File: src/rtl/mips_core_pkg.sv
// mips_core_pkg: RRIP FSM states and RRPV constants shared by the replacement block and the SHiP predictor.
package mips_core_pkg;
  typedef enum logic [1:0] {IDLE, SCAN, DONE} rrip_state_t;
  function automatic int rrpv_distant(input int m);
    return (1 << m) - 1;
  endfunction
  function automatic int rrpv_long(input int m);
    return (1 << m) - 2;
  endfunction
  function automatic int rrpv_immediate(input int m);
    return (m > 0) ? 0 : 0;
  endfunction
endpackage

File: src/rtl/rrip_victim_select_if.sv
// rrip_victim_select_if: victim request/response handshake plus hit/fill update ports of the RRIP array.
interface rrip_victim_select_if #(
  parameter int INDEX_WIDTH = 4,
  parameter int SET_SIZE = 2,
  parameter int M = 2
);
  logic halt;
  logic req_valid;
  logic [INDEX_WIDTH-1:0] req_index;
  logic req_ready;
  logic victim_valid;
  logic [SET_SIZE-1:0] victim_way;
  logic victim_ack;
  logic hit;
  logic [INDEX_WIDTH-1:0] hit_index;
  logic [SET_SIZE-1:0] hit_way;
  logic fill;
  logic [INDEX_WIDTH-1:0] fill_index;
  logic [SET_SIZE-1:0] fill_way;
  logic [M-1:0] fill_rrpv;
  modport master (
    output halt, req_valid, req_index, victim_ack, hit, hit_index, hit_way,
           fill, fill_index, fill_way, fill_rrpv,
    input  req_ready, victim_valid, victim_way
  );
  modport slave (
    input  halt, req_valid, req_index, victim_ack, hit, hit_index, hit_way,
           fill, fill_index, fill_way, fill_rrpv,
    output req_ready, victim_valid, victim_way
  );
endinterface

File: src/rtl/rrip_way_select.sv
// rrip_way_select: combinational find-first of a DISTANT RRPV across the ways of one set; lowest way wins.
module rrip_way_select
  import mips_core_pkg::*;
#(
  parameter int ASSOCIATIVITY = 4,
  parameter int SET_SIZE = $clog2(ASSOCIATIVITY),
  parameter int M = 2
) (
  input  logic [M-1:0]        rrpv_i [ASSOCIATIVITY],
  output logic                found_o,
  output logic [SET_SIZE-1:0] way_o
);
  localparam logic [M-1:0] DISTANT = M'(rrpv_distant(M));
  always_comb begin
    found_o = 1'b0;
    way_o = '0;
    for (int i = ASSOCIATIVITY - 1; i >= 0; i--) begin
      if (rrpv_i[i] == DISTANT) begin
        found_o = 1'b1;
        way_o = SET_SIZE'(i);
      end
    end
  end
endmodule

File: src/rtl/rrip_victim_select.sv
// rrip_victim_select: per-set RRPV array with hit/fill updates and a multi-cycle aging victim scan.
// Define RRIP_FP_EN for frequency-priority hit promotion (decrement) instead of hit-priority (reset to IMMEDIATE).
module rrip_victim_select
  import mips_core_pkg::*;
#(
  parameter int ASSOCIATIVITY = 4,
  parameter int SET_SIZE = $clog2(ASSOCIATIVITY),
  parameter int INDEX_WIDTH = 4,
  parameter int DEPTH = 2**INDEX_WIDTH,
  parameter int M = 2
) (
  input logic clk,
  input logic rst,
  rrip_victim_select_if.slave bus
);
  localparam logic [M-1:0] DISTANT = M'(rrpv_distant(M));
  localparam logic [M-1:0] IMMEDIATE = M'(rrpv_immediate(M));
  rrip_state_t state_q;
  logic [INDEX_WIDTH-1:0] scan_index_q;
  logic [SET_SIZE-1:0] victim_way_q, found_way;
  logic victim_valid_q, found, age;
  logic [M-1:0] rrpv_q [ASSOCIATIVITY][DEPTH];
  logic [M-1:0] rrpv_d [ASSOCIATIVITY][DEPTH];
  logic [M-1:0] scan_set [ASSOCIATIVITY];
  assign age = (state_q == SCAN) && !found;
  for (genvar w = 0; w < ASSOCIATIVITY; w++) begin : g_way
    assign scan_set[w] = rrpv_q[w][scan_index_q];
    for (genvar s = 0; s < DEPTH; s++) begin : g_set
      logic [M-1:0] cur, hit_val;
      logic fill_hit, hit_hit;
      assign cur = rrpv_q[w][s];
`ifdef RRIP_FP_EN
      assign hit_val = (cur == IMMEDIATE) ? IMMEDIATE : cur - 1'b1;
`else
      assign hit_val = IMMEDIATE;
`endif
      assign fill_hit = bus.fill && bus.fill_way == SET_SIZE'(w) && bus.fill_index == INDEX_WIDTH'(s);
      assign hit_hit = bus.hit && bus.hit_way == SET_SIZE'(w) && bus.hit_index == INDEX_WIDTH'(s);
      // fill beats hit beats aging, so untargeted ways of the scanned set still age
      assign rrpv_d[w][s] = fill_hit ? bus.fill_rrpv :
                            hit_hit ? hit_val :
                            (age && scan_index_q == INDEX_WIDTH'(s)) ? cur + 1'b1 : cur;
    end
  end
  rrip_way_select #(
    .ASSOCIATIVITY(ASSOCIATIVITY),
    .SET_SIZE(SET_SIZE),
    .M(M)
  ) u_sel (
    .rrpv_i(scan_set),
    .found_o(found),
    .way_o(found_way)
  );
  // DONE spends one cycle presenting the registered way before raising valid
  always_ff @(posedge clk) begin
    if (rst) begin
      state_q <= IDLE;
      scan_index_q <= '0;
      victim_way_q <= '0;
      victim_valid_q <= 1'b0;
      for (int w = 0; w < ASSOCIATIVITY; w++)
        for (int s = 0; s < DEPTH; s++)
          rrpv_q[w][s] <= DISTANT;
    end else if (!bus.halt) begin
      for (int w = 0; w < ASSOCIATIVITY; w++)
        for (int s = 0; s < DEPTH; s++)
          rrpv_q[w][s] <= rrpv_d[w][s];
      case (state_q)
        IDLE: if (bus.req_valid) begin
          scan_index_q <= bus.req_index;
          state_q <= SCAN;
        end
        SCAN: if (found) begin
          victim_way_q <= found_way;
          state_q <= DONE;
        end
        DONE: if (!victim_valid_q) victim_valid_q <= 1'b1;
          else if (bus.victim_ack) begin
            victim_valid_q <= 1'b0;
            state_q <= IDLE;
          end
        default: state_q <= IDLE;
      endcase
    end
  end
  assign bus.req_ready = state_q == IDLE;
  assign bus.victim_valid = victim_valid_q;
  assign bus.victim_way = victim_way_q;
endmodule

File: src/flat_wrapper.sv
// flat-port wrapper written by rule: the top's interface ports become plain ports
module rrip_victim_select_flat import mips_core_pkg::*;
#(
  parameter int ASSOCIATIVITY = 4,
  parameter int SET_SIZE = $clog2(ASSOCIATIVITY),
  parameter int INDEX_WIDTH = 4,
  parameter int DEPTH = 2**INDEX_WIDTH,
  parameter int M = 2
)
  (clk, rst, bus_halt, bus_req_valid, bus_req_index, bus_victim_ack, bus_hit, bus_hit_index, bus_hit_way, bus_fill, bus_fill_index, bus_fill_way, bus_fill_rrpv, bus_req_ready, bus_victim_valid, bus_victim_way);
  rrip_victim_select_if #(.INDEX_WIDTH(INDEX_WIDTH), .SET_SIZE(SET_SIZE), .M(M)) bus_i ();
  input logic clk;
  input logic rst;
  input wire logic [$bits(bus_i.halt)-1:0] bus_halt;
  input wire logic [$bits(bus_i.req_valid)-1:0] bus_req_valid;
  input wire logic [$bits(bus_i.req_index)-1:0] bus_req_index;
  input wire logic [$bits(bus_i.victim_ack)-1:0] bus_victim_ack;
  input wire logic [$bits(bus_i.hit)-1:0] bus_hit;
  input wire logic [$bits(bus_i.hit_index)-1:0] bus_hit_index;
  input wire logic [$bits(bus_i.hit_way)-1:0] bus_hit_way;
  input wire logic [$bits(bus_i.fill)-1:0] bus_fill;
  input wire logic [$bits(bus_i.fill_index)-1:0] bus_fill_index;
  input wire logic [$bits(bus_i.fill_way)-1:0] bus_fill_way;
  input wire logic [$bits(bus_i.fill_rrpv)-1:0] bus_fill_rrpv;
  output wire logic [$bits(bus_i.req_ready)-1:0] bus_req_ready;
  output wire logic [$bits(bus_i.victim_valid)-1:0] bus_victim_valid;
  output wire logic [$bits(bus_i.victim_way)-1:0] bus_victim_way;
  assign bus_i.halt = bus_halt;
  assign bus_i.req_valid = bus_req_valid;
  assign bus_i.req_index = bus_req_index;
  assign bus_i.victim_ack = bus_victim_ack;
  assign bus_i.hit = bus_hit;
  assign bus_i.hit_index = bus_hit_index;
  assign bus_i.hit_way = bus_hit_way;
  assign bus_i.fill = bus_fill;
  assign bus_i.fill_index = bus_fill_index;
  assign bus_i.fill_way = bus_fill_way;
  assign bus_i.fill_rrpv = bus_fill_rrpv;
  assign bus_req_ready = bus_i.req_ready;
  assign bus_victim_valid = bus_i.victim_valid;
  assign bus_victim_way = bus_i.victim_way;
  rrip_victim_select #(.ASSOCIATIVITY(ASSOCIATIVITY), .SET_SIZE(SET_SIZE), .INDEX_WIDTH(INDEX_WIDTH), .DEPTH(DEPTH), .M(M)) u_core (.clk(clk), .rst(rst), .bus(bus_i));
endmodule
File: config.mk
export PLATFORM = ihp-sg13g2
export DESIGN_NAME = rrip_victim_select_flat
export DESIGN_NICKNAME = d
export VERILOG_FILES = /design/src/rtl/mips_core_pkg.sv /design/src/rtl/rrip_victim_select_if.sv /design/src/rtl/rrip_way_select.sv /design/src/rtl/rrip_victim_select.sv /design/src/flat_wrapper.sv
export SDC_FILE = /design/constraint.sdc
export NUM_CORES = 1
export LEC_CHECK = 0
export BUFFER_PORTS_ARGS = -buffer_cell sg13g2_buf_2
export CAP_MARGIN = 10
export CORE_ASPECT_RATIO = 0.5
export CORE_MARGIN = 24
export CORE_UTILIZATION = 45
export DETAILED_ROUTE_END_ITERATION = 8
export PLACE_DENSITY = 0.67
export REMOVE_ABC_BUFFERS = 1
export SYNTH_ARGS = -nofsm -noshare
export SYNTH_HDL_FRONTEND = slang
export SYNTH_SLANG_ARGS = --single-unit
File: constraint.sdc
create_clock -name clk -period 2 [get_ports clk]
set_clock_uncertainty 0.15 [all_clocks]
set_input_delay 0 -clock clk [delete_from_list [all_inputs] [get_ports clk]]
set_output_delay 0 -clock clk [all_outputs]
set_load 0.1 [all_outputs]
Word-level counts from Yosys, hierarchy flattened
Memory sizes are Yosys's and may differ from the RTL's.
Cells that the tools add are included.
{"block": "op_classes", "n_addsub": 64, "mul": 0, "div": 0, "n_lt_le_gt_ge": 1, "eq_ne": 61, "shift": 0, "mux": 288, "bitwise_logic": 66, "reduce_logical": 164}
{"operator": "$mux W2", "count": 272}
{"operator": "$logic_and A1 B1 Y1", "count": 153}
{"operator": "$add A2 B1 Y2 const B", "count": 64}
{"operator": "$eq A4 B4 Y1 const B", "count": 24}
{"operator": "$or A1 B1 Y1", "count": 64}
{"operator": "$eq A4 B3 Y1 const B", "count": 12}
{"operator": "$bmux W2 S4", "count": 4}
{"operator": "$eq A4 B2 Y1 const B", "count": 6}
{"operator": "$eq A2 B2 Y1 const B", "count": 9}
{"operator": "$eq A4 B1 Y1 const B", "count": 3}
{"operator": "$logic_not A4 Y1", "count": 3}
{"operator": "$mux W1", "count": 11}
{"operator": "$eq A2 B1 Y1 const B", "count": 3}
{"operator": "$logic_not A2 Y1", "count": 3}
{"operator": "$pmux W2 S3", "count": 1}
{"operator": "$reduce_and A3 Y1", "count": 2}
{"operator": "$ge A5 B5 Y1 const B", "count": 1}
{"operator": "$not A4 Y5", "count": 1}
{"operator": "$reduce_and A5 Y1", "count": 1}
{"operator": "$ne A2 B1 Y1 const B", "count": 2}
{"operator": "$ne A2 B2 Y1 const B", "count": 2}
{"operator": "$reduce_and A2 Y1", "count": 1}
{"operator": "$logic_not A1 Y1", "count": 1}
{"operator": "$not A1 Y1", "count": 1}
{"block": "totals", "reg_bits": 9, "latch_bits": 0, "ram_bits": 128, "rom_bits": 0, "inputBits": 25, "memories": 1}
{"memory": "u_core.rrpv_q", "words": 4, "word_bits": 32, "rd": 4, "rd_ports_with_merged_regs": 0, "wr": 4, "line_no": "rrip_victim_select.sv:22", "source": "logic [M-1:0] rrpv_q [ASSOCIATIVITY][DEPTH];"}

Depth between registers and ports, before layout
Gate-level depths: netlist of the first run.
{"block": "depth", "ltp_word": 16, "ltp_mapped": 11}

Modules after synthesis
From an unflattened synthesis of the first run, not the netlist that was laid out.
{"block": "hier_totals", "hier_cells": 1478, "hier_area_um2": 20319.8}
{"module": "rrip_victim_select", "instances": 1, "cells_per_inst": 1470, "area_per_inst_um2": 20247.3, "seq_area_each_um2": 6711.5}
{"module": "rrip_way_select", "instances": 1, "cells_per_inst": 8, "area_per_inst_um2": 72.5, "seq_area_each_um2": 0.0}

Worst setup path before layout of the first run
No wires, ideal clock.
{"block": "synth_timing", "kind": "register -> register", "startpoint": "register u_core.scan_index_q[1]", "endpoint": "memory u_core.rrpv_q[0][22] (netlist name)", "setup_ps": 138, "arrival_ps": 1486, "slack_ps": 226, "path_stages_with_launch": 12, "cell_sequence": "dfrbpq_1 buf_16 buf_16 mux4_1 a22oi_1 a22oi_1 or4_1 buf_8 buf_16 nand3b_1 buf_4 a221oi_1"}
{"element": "start: declaration", "line_no": "rrip_victim_select.sv:19", "source": "logic [INDEX_WIDTH-1:0] scan_index_q;"}
{"element": "start signal: assignment", "line_no": "rrip_victim_select.sv:70", "source": "scan_index_q <= bus.req_index;"}
{"element": "end: declaration", "line_no": "rrip_victim_select.sv:22"}

==> results of run 1 <==
## timing repair
action	CTS	global route
hold buffers	14	0
pin swaps	121	14
hold endpoints to repair	18	0
endpoints found under the setup margin	130	132
cloned	0	0
setup buffers	30	6
resized for setup	23	6
## per-layer routing
| layer | up-vias | routed length (um) | GRT usage (%) |
|---|---|---|---|
| Metal5 | - | 517 | 0.118 |
| Metal4 | 51 | 5640 | 1.27 |
| Metal3 | 906 | 28000 | 19.0 |
| Metal2 | 5953 | 25500 | 24.7 |
| Metal1 | 6031 | - | - |
## area by class of cell
cell class / instances / area (um2) / share of cell area (%)
Clock buffer: 49 / 2220 / 8.82
Inverter: 67 / 365 / 1.45
Tie cell: 137 / 994 / 3.95
Clock inverter: 9 / 49.0 / 0.194
Timing Repair Buffer: 309 / 3140 / 12.5
Multi-Input combinational cell: 1054 / 11700 / 46.5
Sequential cell: 137 / 6710 / 26.6
## cell usage after synthesis, types with 3 or more instances
master,instances
a21o_1,63
a21oi_1,70
a221oi_1,193
a22oi_1,20
and2_1,10
and3_1,3
buf_1,112
buf_16,3
buf_2,21
buf_4,18
buf_8,5
dfrbpq_1,137
inv_1,67
mux2_1,5
mux4_1,32
nand2_1,72
nand2b_1,14
nand3_1,3
nand3b_1,18
nand4_1,65
nor2_1,132
nor2b_1,69
nor3_1,131
nor4_1,16
o21ai_1,68
or2_1,67
## state kept, by name, summed over array words and instances (netlist names)
| signal | cells |
|---|---|
| u_core.bus.victim_way | 2 |
| u_core.rrpv_q | 128 |
| u_core.scan_index_q | 4 |
| u_core.bus.victim_valid | 1 |
| u_core.state_q | 2 |
## cells in the final DEF (no fill, tap or decap), types with 3 or more instances in the layout
cell type / n
a21oi_1: 70
buf_8: 17
nor2_1: 132
nand3b_1: 18
dfrbpq_1: 136
o21ai_1: 68
nand2b_1: 14
tiehi: 137
buf_4: 18
nand4_1: 65
nand3_1: 3
buf_1: 199
and3_1: 3
buf_16: 56
dlygate4sd3_1: 14
mux4_1: 32
nor2b_1: 69
and2_1: 10
nand2_1: 72
mux2_1: 5
a22oi_1: 20
nor3_1: 131
nor4_1: 16
a221oi_1: 193
buf_2: 54
or2_1: 67
a21o_1: 63
inv_1: 76
## critical path, stage by stage (launching register included)
cell and delay [ps]:
dfrbpq_2 220, buf_8 100, buf_4 120, mux4_1 260, a22oi_1 170, a22oi_1 150, or4_1 280, buf_8 130
buf_8 80, nand3b_1 130, buf_2 130, a221oi_1 150
## final timing paths
check / startpoint / cells past startpoint / slack [ps] / endpoint
worst min register to register: u_core.bus.victim_way[1]$_SDFFE_PP0P_ / 2 / 160 / u_core.bus.victim_way[1]$_SDFFE_PP0P_
worst max register to register: u_core.scan_index_q[1]$_SDFFE_PP0P_ / 11 / -210 / u_core.rrpv_q[3][17]$_SDFFCE_PN1P_
worst max-delay path: u_core.scan_index_q[1]$_SDFFE_PP0P_ / 11 / -210 / u_core.rrpv_q[3][17]$_SDFFCE_PN1P_
worst min-delay path: rst / 3 / 60 / u_core.bus.victim_way[1]$_SDFFE_PP0P_
## cell families after synthesis
logic type / after synthesis / synth area share (%)
AO/OA/AOI/OAI: 414 / 25.0
other: 1 / 0.0357
flip-flops: 137 / 33.0
multiplexers: 37 / 6.45
buffers and inverters: 226 / 9.27
AND/OR/NAND/NOR: 603 / 26.3
## metrics by stage
step / area (um2) / power [mW] / hold WS, ps / TNS [ps]
2_1_floorplan: 19800 / 3.83 / -97.3 / -152290
3_3_place_gp: 22200 / 4.18 / 114 / -17220
3_5_place_dp: 22200 / 4.20 / 118 / -18240
4_1_cts: 25100 / 9.07 / 8.08 / -11470
5_1_grt: 25200 / 9.30 / 39.9 / -27000
6_report: 25200 / 9.09 / 57.1 / -19760
## report_power, final
part	switching, mW	internal, mW
registers	0.0491	3.44
logic	0.490	0.290
clock network	1.26	3.56
total	1.80	7.29
==> summary.md, run 1 <==
| Metric | Value |
|---|---|
| Status | `complete, but fails checks` |
| Failing checks | `max-fanout violations, negative setup slack` |
| Synth area leaders | `dfrbpq_1, a221oi_1, mux4_1, nor3_1, nor2_1` |
| Tapcell count | `0` |
| Largest net degree at the start of global routing | `17` |
| First-pass GRT wire length | `90200 um` |
| Unique cell type count in the Yosys netlist | `30` |
| Vias in the first global route | `12500` |
| DRT Wirelength | `59700 um` |
| Pwr dens | `361 nW/um2` |
| Die Area | `about 69000 um2` |
| Root Buffer | `buf_16` |
| Crit Path Max Fanout | `7` |
| Clock tree from TritonCTS | `built` |
| H-tree Lvls | `5` |
| Layout Nets | `1780` |
| Number of remaining DRC errors | `0` |
| Avg Vias per Cell | `about 7.3` |
| Final Wtd Congestion | `about 0.54` |
| I/O Pins | `29` |
| CP arrival | `roughly 2200 ps` |
| CP Launch Type | `flip-flop` |
| Final Hold Fails | `0` |
| Synth top area share | `approximately 33%` |
| Core area | `44300 um2` |
| Fin util | `56.9%` |
| Core Rows | `39` |
| Final setup fails | `129` |
| Area Overhead vs Synth | `24.0%` |
| GRT Residual Overflow | `0` |
| Achievable Freq | `452 MHz` |
| Worst Hold Class | `in2reg` |
| Synth area leader | `dfrbpq_1` |
| Fin crit share | `111%` |
| Initial core utilization | `45.9%` |
| Chip width | `~350 um` |
| Slew Limit Headroom | `between 80% and 90%` |
| Wirelength per Cell | `33.9 um` |
| Slew Limit Fails | `0` |
| Max_cap viols | `0` |
| CP Capture Type | `flip-flop` |
| Post-Place Worst Slack | `-211 ps` |
| FILL cells | `2405` |
| First DRT Iteration DRCs | `1156` |
| Leak pwr | `1360 nW` |
| I/O Buffers | `28` |
| Num CTS Buffers | `49` |
| Fin cells | `between 1500 and 2000` |
| Required @ worst endpoint | `1990 ps` |
| Synthesized area per cell | `14.3 um2` |
| Max-fanout violation count | `1` |
| CP Class | `reg2reg` |
| Clock Latency Late Sink | `300 ps` |
| Initial antenna violation count | `0` |
| Part of the Yosys area used for sequential elements | `roughly a third` |
| Share of layout cells above drive strength 1 | `roughly 8.3%` |
| N_diodes | `0` |
| Cell count after synthesis | `1418` |
| DP Wirelength | `44600 um` |
| Reg clk slew, reported paths | `20 ps` |
| CTS max path bufs | `3` |
| Mapped Area | `20300 um2` |
| Worst Tran Pin Value | `449 ps` |
| Yosys reg bits | `between 100 and 150` |
| Inst Count DP | `1665` |
| Clock Sink Count | `137` |
| RSZ-0062 raised after global routing | `true` |
| Setup WS post-layout | `-212 ps` |
| DIE HEIGHT | `just under 200 um` |
| GRT Resource Usage Total | `11.1%` |
| Main synth FF type | `dfrbpq_1` |
| Pre-antenna DRT Iters | `5` |
| Antenna-violating nets left | `0` |
| Synth warn | `1` |
| Final min period | `~2200 ps` |
| Via Count | `12900` |
| Worst vdd ir | `10000 uV` |
Power figures use the tool's default switching activity.
==> run 2, diff against run 1 <==
SETUP_SLACK_MARGIN = 0.4   (was default)
clock period = 2.3 ns   (was 2 ns; I/O delays follow)
==> summary.md, run 2 (synthesized netlist as in run 1, its figures left out) <==
| Metric | Value |
|---|---|
| Avg Vias per Cell | `7.51 (+2.3%)` |
| I/O Pins | `29 (unchanged)` |
| Root Buffer | `buf_16` |
| Buf+Inv Stages, Crit Path | `10 (+5)` |
| Initial core utilization | `45.9% (unchanged)` |
| Failing checks | `max-fanout violations` |
| Initial antenna violation count | `0 (unchanged)` |
| DIE HEIGHT | `198 um (unchanged)` |
| Clock tree from TritonCTS | `built` |
| Pwr dens | `317 nW/um2 (-12%)` |
| DRT Wirelength | `58800 um (-1.4%)` |
| Final Hold Fails | `0 (unchanged)` |
| Slew Limit Fails | `0 (unchanged)` |
| Worst hold path startpoint | `bus_fill_index[3]` |
| First DRT Iteration DRCs | `1269 (+9.8%)` |
| Antenna-violating nets left | `0 (unchanged)` |
| CP peak stage delay | `250 ps (-30 ps)` |
| Design Area, Final | `24900 um2 (-1.3%)` |
| GRT Resource Usage Total | `10.9% (-0.18 points)` |
| Setup WS post-layout | `156 ps (+368 ps)` |
| Stages on the worst setup path | `15 (+4)` |
| GRT Residual Overflow | `0 (unchanged)` |
| Clock Sink Count | `137 (unchanged)` |
| Final setup TNS | `0 ps (+19760 ps)` |
| N_diodes | `0 (unchanged)` |
| Number of remaining DRC errors | `0 (unchanged)` |
| Commonest non-fill, non-tap cell in the layout | `a221oi_1` |
| Chip width | `349 um (unchanged)` |
| CP arrival | `2110 ps (-90 ps)` |
| Via Count | `13000 (+0.63%)` |
| Area Overhead vs Synth | `22.4%` |
| I/O Buffers | `28 (unchanged)` |
| RSZ-0062 raised after global routing | `true` |
| Final min period | `2140 ps (-68.1 ps)` |
| CTS max path bufs | `3 (unchanged)` |
| Fin util | `56.1% (-0.76 points)` |
| CP Class | `reg2reg` |
| Share of layout cells above drive strength 1 | `8.48% (+0.13 points)` |
| CP max-delay cell | `dfrbpq_2` |
| Clock Latency Late Sink | `290 ps (about the same)` |
| Leading registers by flop count | `u_core.rrpv_q: 128 flops, u_core.scan_index_q: 4 flops` |
| Vias in the first global route | `12200 (-2.7%)` |
| Worst vdd ir | `6900 uV (-31%)` |
| Achievable Freq | `466 MHz (+3.2%)` |
| Min-Delay Path Depth | `5 (+2)` |
| Biggest register | `u_core.rrpv_q` |
| Max reg flops | `128 (unchanged)` |
| Worst Tran Pin Value | `634 ps (+185 ps)` |
| Status | `complete, but fails checks` |
| Slew Limit Headroom | `74.7% (-7.4 points)` |
| Max_cap viols | `0 (unchanged)` |
| Pre-antenna DRT Iters | `7 (+2)` |
| Required @ worst endpoint | `2270 ps (+280 ps)` |
| Commonest non-fill, non-tap cells in the layout | `a221oi_1, buf_1, tiehi` |
| Setup crit start | `u_core.scan_index_q[0]$_SDFFE_PP0P_` |
| H-tree Lvls | `5 (unchanged)` |
| FILL cells | `2351 (-2.2%)` |
| Core Rows | `39 (unchanged)` |
| Post-Place Worst Slack | `27.4 ps (+238 ps)` |
| Core area | `44300 um2 (unchanged)` |
| Max-fanout violation count | `1 (unchanged)` |
| DP Wirelength | `44000 um (-1.3%)` |
| Fin crit share | `93.2% (-17 points)` |
| Layout Nets | `1752 (-1.6%)` |
| CP cell instances | `buf_8 > buf_16 > mux4_1 > a22oi_1 > a22oi_1 > buf_1 > buf_1 > buf_1 > buf_1 > buf_2 > buf_2 > buf_1 > buf_2 > or2_1 > a221oi_1` |
| Final Wtd Congestion | `0.530 (-2.1%)` |
| First-pass GRT wire length | `88500 um (-1.8%)` |
| Largest net degree at the start of global routing | `17 (unchanged)` |
| Placed cell areas | `21700 um2 (-2.2%)` |
| Final setup fails | `0 (-100%)` |
| Register area | `6720 um2 (about the same)` |
| Tapcell count | `0 (unchanged)` |
| Critical path's top delay family | `buffers and inverters` |
| Worst flop-to-flop path startpoint | `u_core.scan_index_q[0]$_SDFFE_PP0P_` |
| Reg clk slew, reported paths | `20 ps (about the same)` |
| Num CTS Buffers | `49 (unchanged)` |
| Worst r2r path cells | `15 (+4)` |
| Leak pwr | `1380 nW (+2.1%)` |
| Wirelength per Cell | `33.9 um (+0.21%)` |
| Crit Path Max Fanout | `7 (unchanged)` |
| Die Area | `69100 um2 (unchanged)` |
| CP Capture Type | `flip-flop` |
| Area occupied by multi-input gates | `11700 um2 (about the same)` |
| CP Launch Type | `flip-flop` |
| Worst Hold Class | `in2reg` |
| Most used cell, CP | `buf_1` |
## run 2: where the power goes
part	internal (mW)	total (mW)	switching [mW]
Combinational	0.239	0.651	0.411
Sequential	2.99	3.04	0.0465
Clock	3.09	4.19	1.10
Total	6.32	7.88	1.56
## run 2: worst reg2reg max path, stage delays in order, from the launching register on
cell and delay [ps]:
dfrbpq_2 250, buf_8 130, buf_16 80, mux4_1 250, a22oi_1 110, a22oi_1 100
buf_1 100, buf_1 70, buf_1 70, buf_1 60, buf_2 70, buf_2 70
buf_1 60, buf_2 80, or2_1 100, a221oi_1 210
## run 2: final timing paths
kind	endpoint	slack, ps
setup / recovery	u_core.bus.victim_way[1]$_SDFFE_PP0P_	160
hold / removal	u_core.rrpv_q[0][9]$_SDFFCE_PN1P_	50
hold reg to reg	u_core.rrpv_q[0][3]$_SDFFCE_PN1P_	180
setup reg to reg	u_core.bus.victim_way[1]$_SDFFE_PP0P_	160
## run 2: final cells by class
class | instances | area share, %
multi-input combinational | 1054 | 47.1
sequential | 137 | 27.0
timing repair buffer | 281 | 11.3
clock buffer | 49 | 8.94
tie | 137 | 4.00
inverter | 67 | 1.47
clock inverter | 9 | 0.197
## run 2: layer usage
metal | global-route usage [%] | wire length (um) | share of wire, % | vias to the layer above
Metal1 | - | - | - | 5967
Metal4 | 0.834 | 5470 | 9.3 | 63
Metal2 | 24.3 | 24600 | 42 | 6025
Metal3 | 19.1 | 28200 | 48 | 967
Metal5 | 0.0295 | 551 | 0.94 | -
## run 2: timing repair
item                                    in CTS  in global routing
setup buffers                               30                  0
endpoints found under the setup margin     130                132
pin swaps                                   52                 16
endpoints found under the hold margin       18                  0
resized for setup                           56                 10
hold buffers                                14                  0
## run 2: through the flow
stage          total power [mW]  std cells  hold WS [ps]
3_5_place_dp               3.62       1632           124
6_report                   7.88       1734          47.7
4_1_cts                    7.86       1734          9.08
3_3_place_gp               3.61       1632           116
5_1_grt                    8.05       1734          66.8
2_1_floorplan              3.33       1395         -97.3
==> run 3, diff against run 2 <==
--- a/config.mk
+++ b/config.mk
@@ -13,2 +13,3 @@
 export DETAILED_ROUTE_END_ITERATION = 8
+export HOLD_SLACK_MARGIN = 0.05
 export PLACE_DENSITY = 0.67
==> constraint.sdc (replaced) <==
create_clock -name clk -period 2.6 [get_ports clk]
set_clock_uncertainty 0.15 [all_clocks]
set_input_delay 0.26 -clock clk [delete_from_list [all_inputs] [get_ports clk]]
set_output_delay 0.26 -clock clk [all_outputs]
set_load 0.1 [all_outputs]
==> summary.md, run 3 (synthesized netlist as in run 1, its figures left out) <==
| Metric | Value |
|---|---|
| Commonest non-fill, non-tap cells in the layout | `a221oi_1, buf_1, tiehi` |
| Clock tree from TritonCTS | `built` |
| Combinational Power Share | `7.7% (-0.6 points)` |
| Reg clk slew, reported paths | `20 ps (about the same)` |
| Core area | `44300 um2 (unchanged)` |
| Post-Place Worst Slack | `132 ps (+105 ps)` |
| Worst reg2reg setup slack | `420 ps (+270 ps)` |
| Final Wtd Congestion | `0.513 (-3.2%)` |
| First-pass GRT wire length | `88000 um (-0.55%)` |
| Core Rows | `39 (unchanged)` |
| Pwr dens | `287 nW/um2 (-9.5%)` |
| DIE HEIGHT | `198 um (unchanged)` |
| Worst hold path startpoint | `bus_req_index[3]` |
| Worst flop-to-flop path startpoint | `u_core.scan_index_q[1]$_SDFFE_PP0P_` |
| Fin crit share | `83.7% (-9.5 points)` |
| H-tree Lvls | `5 (unchanged)` |
| Sw Share | `19.9% (+0.15 points)` |
| CP Launch Type | `flip-flop` |
| Root Buffer | `buf_16` |
| CP Class | `reg2reg` |
| Pre-antenna DRT Iters | `6 (-1)` |
| Num CTS Buffers | `49 (unchanged)` |
| Area Overhead vs Synth | `19.2%` |
| RSZ-0062 raised after global routing | `true` |
| Final min period | `2180 ps (+32.2 ps)` |
| Clock Latency Late Sink | `290 ps (about the same)` |
| Achievable Freq | `459 MHz (-1.5%)` |
| Setup WS post-layout | `423 ps (+268 ps)` |
| Largest net degree at the start of global routing | `17 (unchanged)` |
| Hold_buf cts | `0 (-14)` |
| Wirelength per Cell | `34.4 um (+1.3%)` |
| Avg Vias per Cell | `7.53 (+0.31%)` |
| Vias in the first global route | `12100 (-0.89%)` |
| Post-layout power | `6.95 mW (-12%)` |
| Seq pwr share | `38.7% (+0.2 points)` |
| Number of remaining DRC errors | `0 (unchanged)` |
| Worst r2r path cells | `10 (-5)` |
| CTS max path bufs | `3 (unchanged)` |
| Clock Sink Count | `137 (unchanged)` |
| N_diodes | `0 (unchanged)` |
| Antenna-violating nets left | `0 (unchanged)` |
| Max-fanout violation count | `1 (unchanged)` |
| Worst Tran Pin Value | `669 ps (+35.4 ps)` |
| Fin util | `54.7% (-1.5 points)` |
| Max reg flops | `128 (unchanged)` |
| First DRT Iteration DRCs | `1177 (-7.2%)` |
| Failing checks | `max-fanout violations` |
| Initial core utilization | `45.9% (unchanged)` |
| Status | `complete, but fails checks` |
| Slew Limit Headroom | `73.3% (-1.4 points)` |
| Internal | `5.56 mW (-12%)` |
| Final setup fails | `0 (unchanged)` |
| Biggest register | `u_core.rrpv_q` |
| CP Capture Type | `flip-flop` |
| Placed cell areas | `21600 um2 (-0.68%)` |
| I/O Buffers | `28 (unchanged)` |
| Leading registers by flop count | `u_core.rrpv_q: 128 flops, u_core.scan_index_q: 4 flops` |
| GRT Residual Overflow | `0 (unchanged)` |
| Chip width | `349 um (unchanged)` |
| Initial antenna violation count | `0 (unchanged)` |
| Required @ worst endpoint | `2590 ps (+320 ps)` |
| Worst vdd ir | `4250 uV (-38%)` |
| Commonest non-fill, non-tap cell in the layout | `a221oi_1` |
| NetSw | `1.38 mW (-11%)` |
| Via Count | `12800 (-2.1%)` |
| DRT Wirelength | `58200 um (-1.1%)` |
| Layout Nets | `1711 (-2.3%)` |
| Final Hold Fails | `0 (unchanged)` |
| DP Wirelength | `43700 um (-0.70%)` |
| I/O Pins | `29 (unchanged)` |
| Tapcell count | `0 (unchanged)` |
| Slew Limit Fails | `0 (unchanged)` |
| Share of layout cells above drive strength 1 | `7.62% (-0.86 points)` |
| Crit Path Max Fanout | `7 (unchanged)` |
| GRT Resource Usage Total | `10.8% (-0.083 points)` |
| Max_cap viols | `0 (unchanged)` |
| Die Area | `69100 um2 (unchanged)` |
| Setup crit start | `u_core.scan_index_q[1]$_SDFFE_PP0P_` |
| Clock power frac | `53.7% (+0.5 points)` |
| Worst hold endpoint | `u_core.scan_index_q[3]$_SDFFE_PP0P_` |
| Leak pwr | `1400 nW (+0.97%)` |
| Min-Delay Path Depth | `3 (-2)` |
| CP arrival | `2160 ps (+50 ps)` |
| Worst Hold Class | `in2reg` |
| Design Area, Final | `24200 um2 (-2.6%)` |
| RR Endpoint | `u_core.rrpv_q[3][6]$_SDFFCE_PN1P_` |
run 3: repair_timing:
| action | in CTS | in global routing |
|---|---|---|
| gates resized for setup | 25 | 32 |
| endpoints found under the setup margin | 129 | 125 |
| setup buffers | 4 | 8 |
| pin swaps | 2 | 19 |
run 3: worst max path at each step:
stage                                    endpoint  slack, ps  cells past startpoint
2_1_floorplan  u_core.rrpv_q[0][12]$_SDFFCE_PN1P_       -590                      6
3_3_place_gp   u_core.rrpv_q[0][14]$_SDFFCE_PN1P_        150                      9
3_5_place_dp   u_core.rrpv_q[1][14]$_SDFFCE_PN1P_        130                      9
4_1_cts        u_core.rrpv_q[0][17]$_SDFFCE_PN1P_        400                     12
5_1_grt        u_core.rrpv_q[0][17]$_SDFFCE_PN1P_        310                     11
6_report        u_core.rrpv_q[3][6]$_SDFFCE_PN1P_        420                     10
run 3: worst max-delay path, cell delays in order (launching register included):
cell	delay (ps)
dfrbpq_2	270
buf_8	130
mux4_1	260
a22oi_1	190
a22oi_1	140
or4_2	250
buf_8	110
buf_1	70
nand3b_1	150
buf_4	150
a221oi_1	150
run 3: layout make-up:
cell class | count | area, um2
timing repair buffer | 240 | 2150
sequential | 137 | 6720
clock buffer | 49 | 2220
inverter | 67 | 365
multi-input combinational | 1054 | 11700
tie | 137 | 994
fill | 2450 | 20100
clock inverter | 9 | 49.0
run 3: power by group through the flow:
| stage | logic [mW] | clock network, mW | registers, mW |
|---|---|---|---|
| final | 0.533 | 3.73 | 2.69 |
| after global routing | 0.568 | 3.86 | 2.69 |
| after CTS | 0.504 | 3.73 | 2.68 |
| after detailed placement | 0.496 | 0 | 2.70 |
| after global placement | 0.488 | 0 | 2.70 |
| after floorplan | 0.247 | 0 | 2.70 |
run 3: through the flow:
step	TNS [ps]	hold WS (ps)	instances
6_report	0	92.4	1693
5_1_grt	0	74.7	1693
4_1_cts	0	68.2	1685
3_5_place_dp	0	160	1623
3_3_place_gp	0	156	1623
2_1_floorplan	-74190	126	1395
run 3: layer usage:
metal	track usage (%)	routed length [um]	share of wire [%]	vias to the layer above
Metal1	-	-	-	5884
Metal2	24.5	25100	43	5897
Metal3	18.5	27500	47	912
Metal4	0.790	4970	8.5	61
Metal5	0.152	586	1.0	-
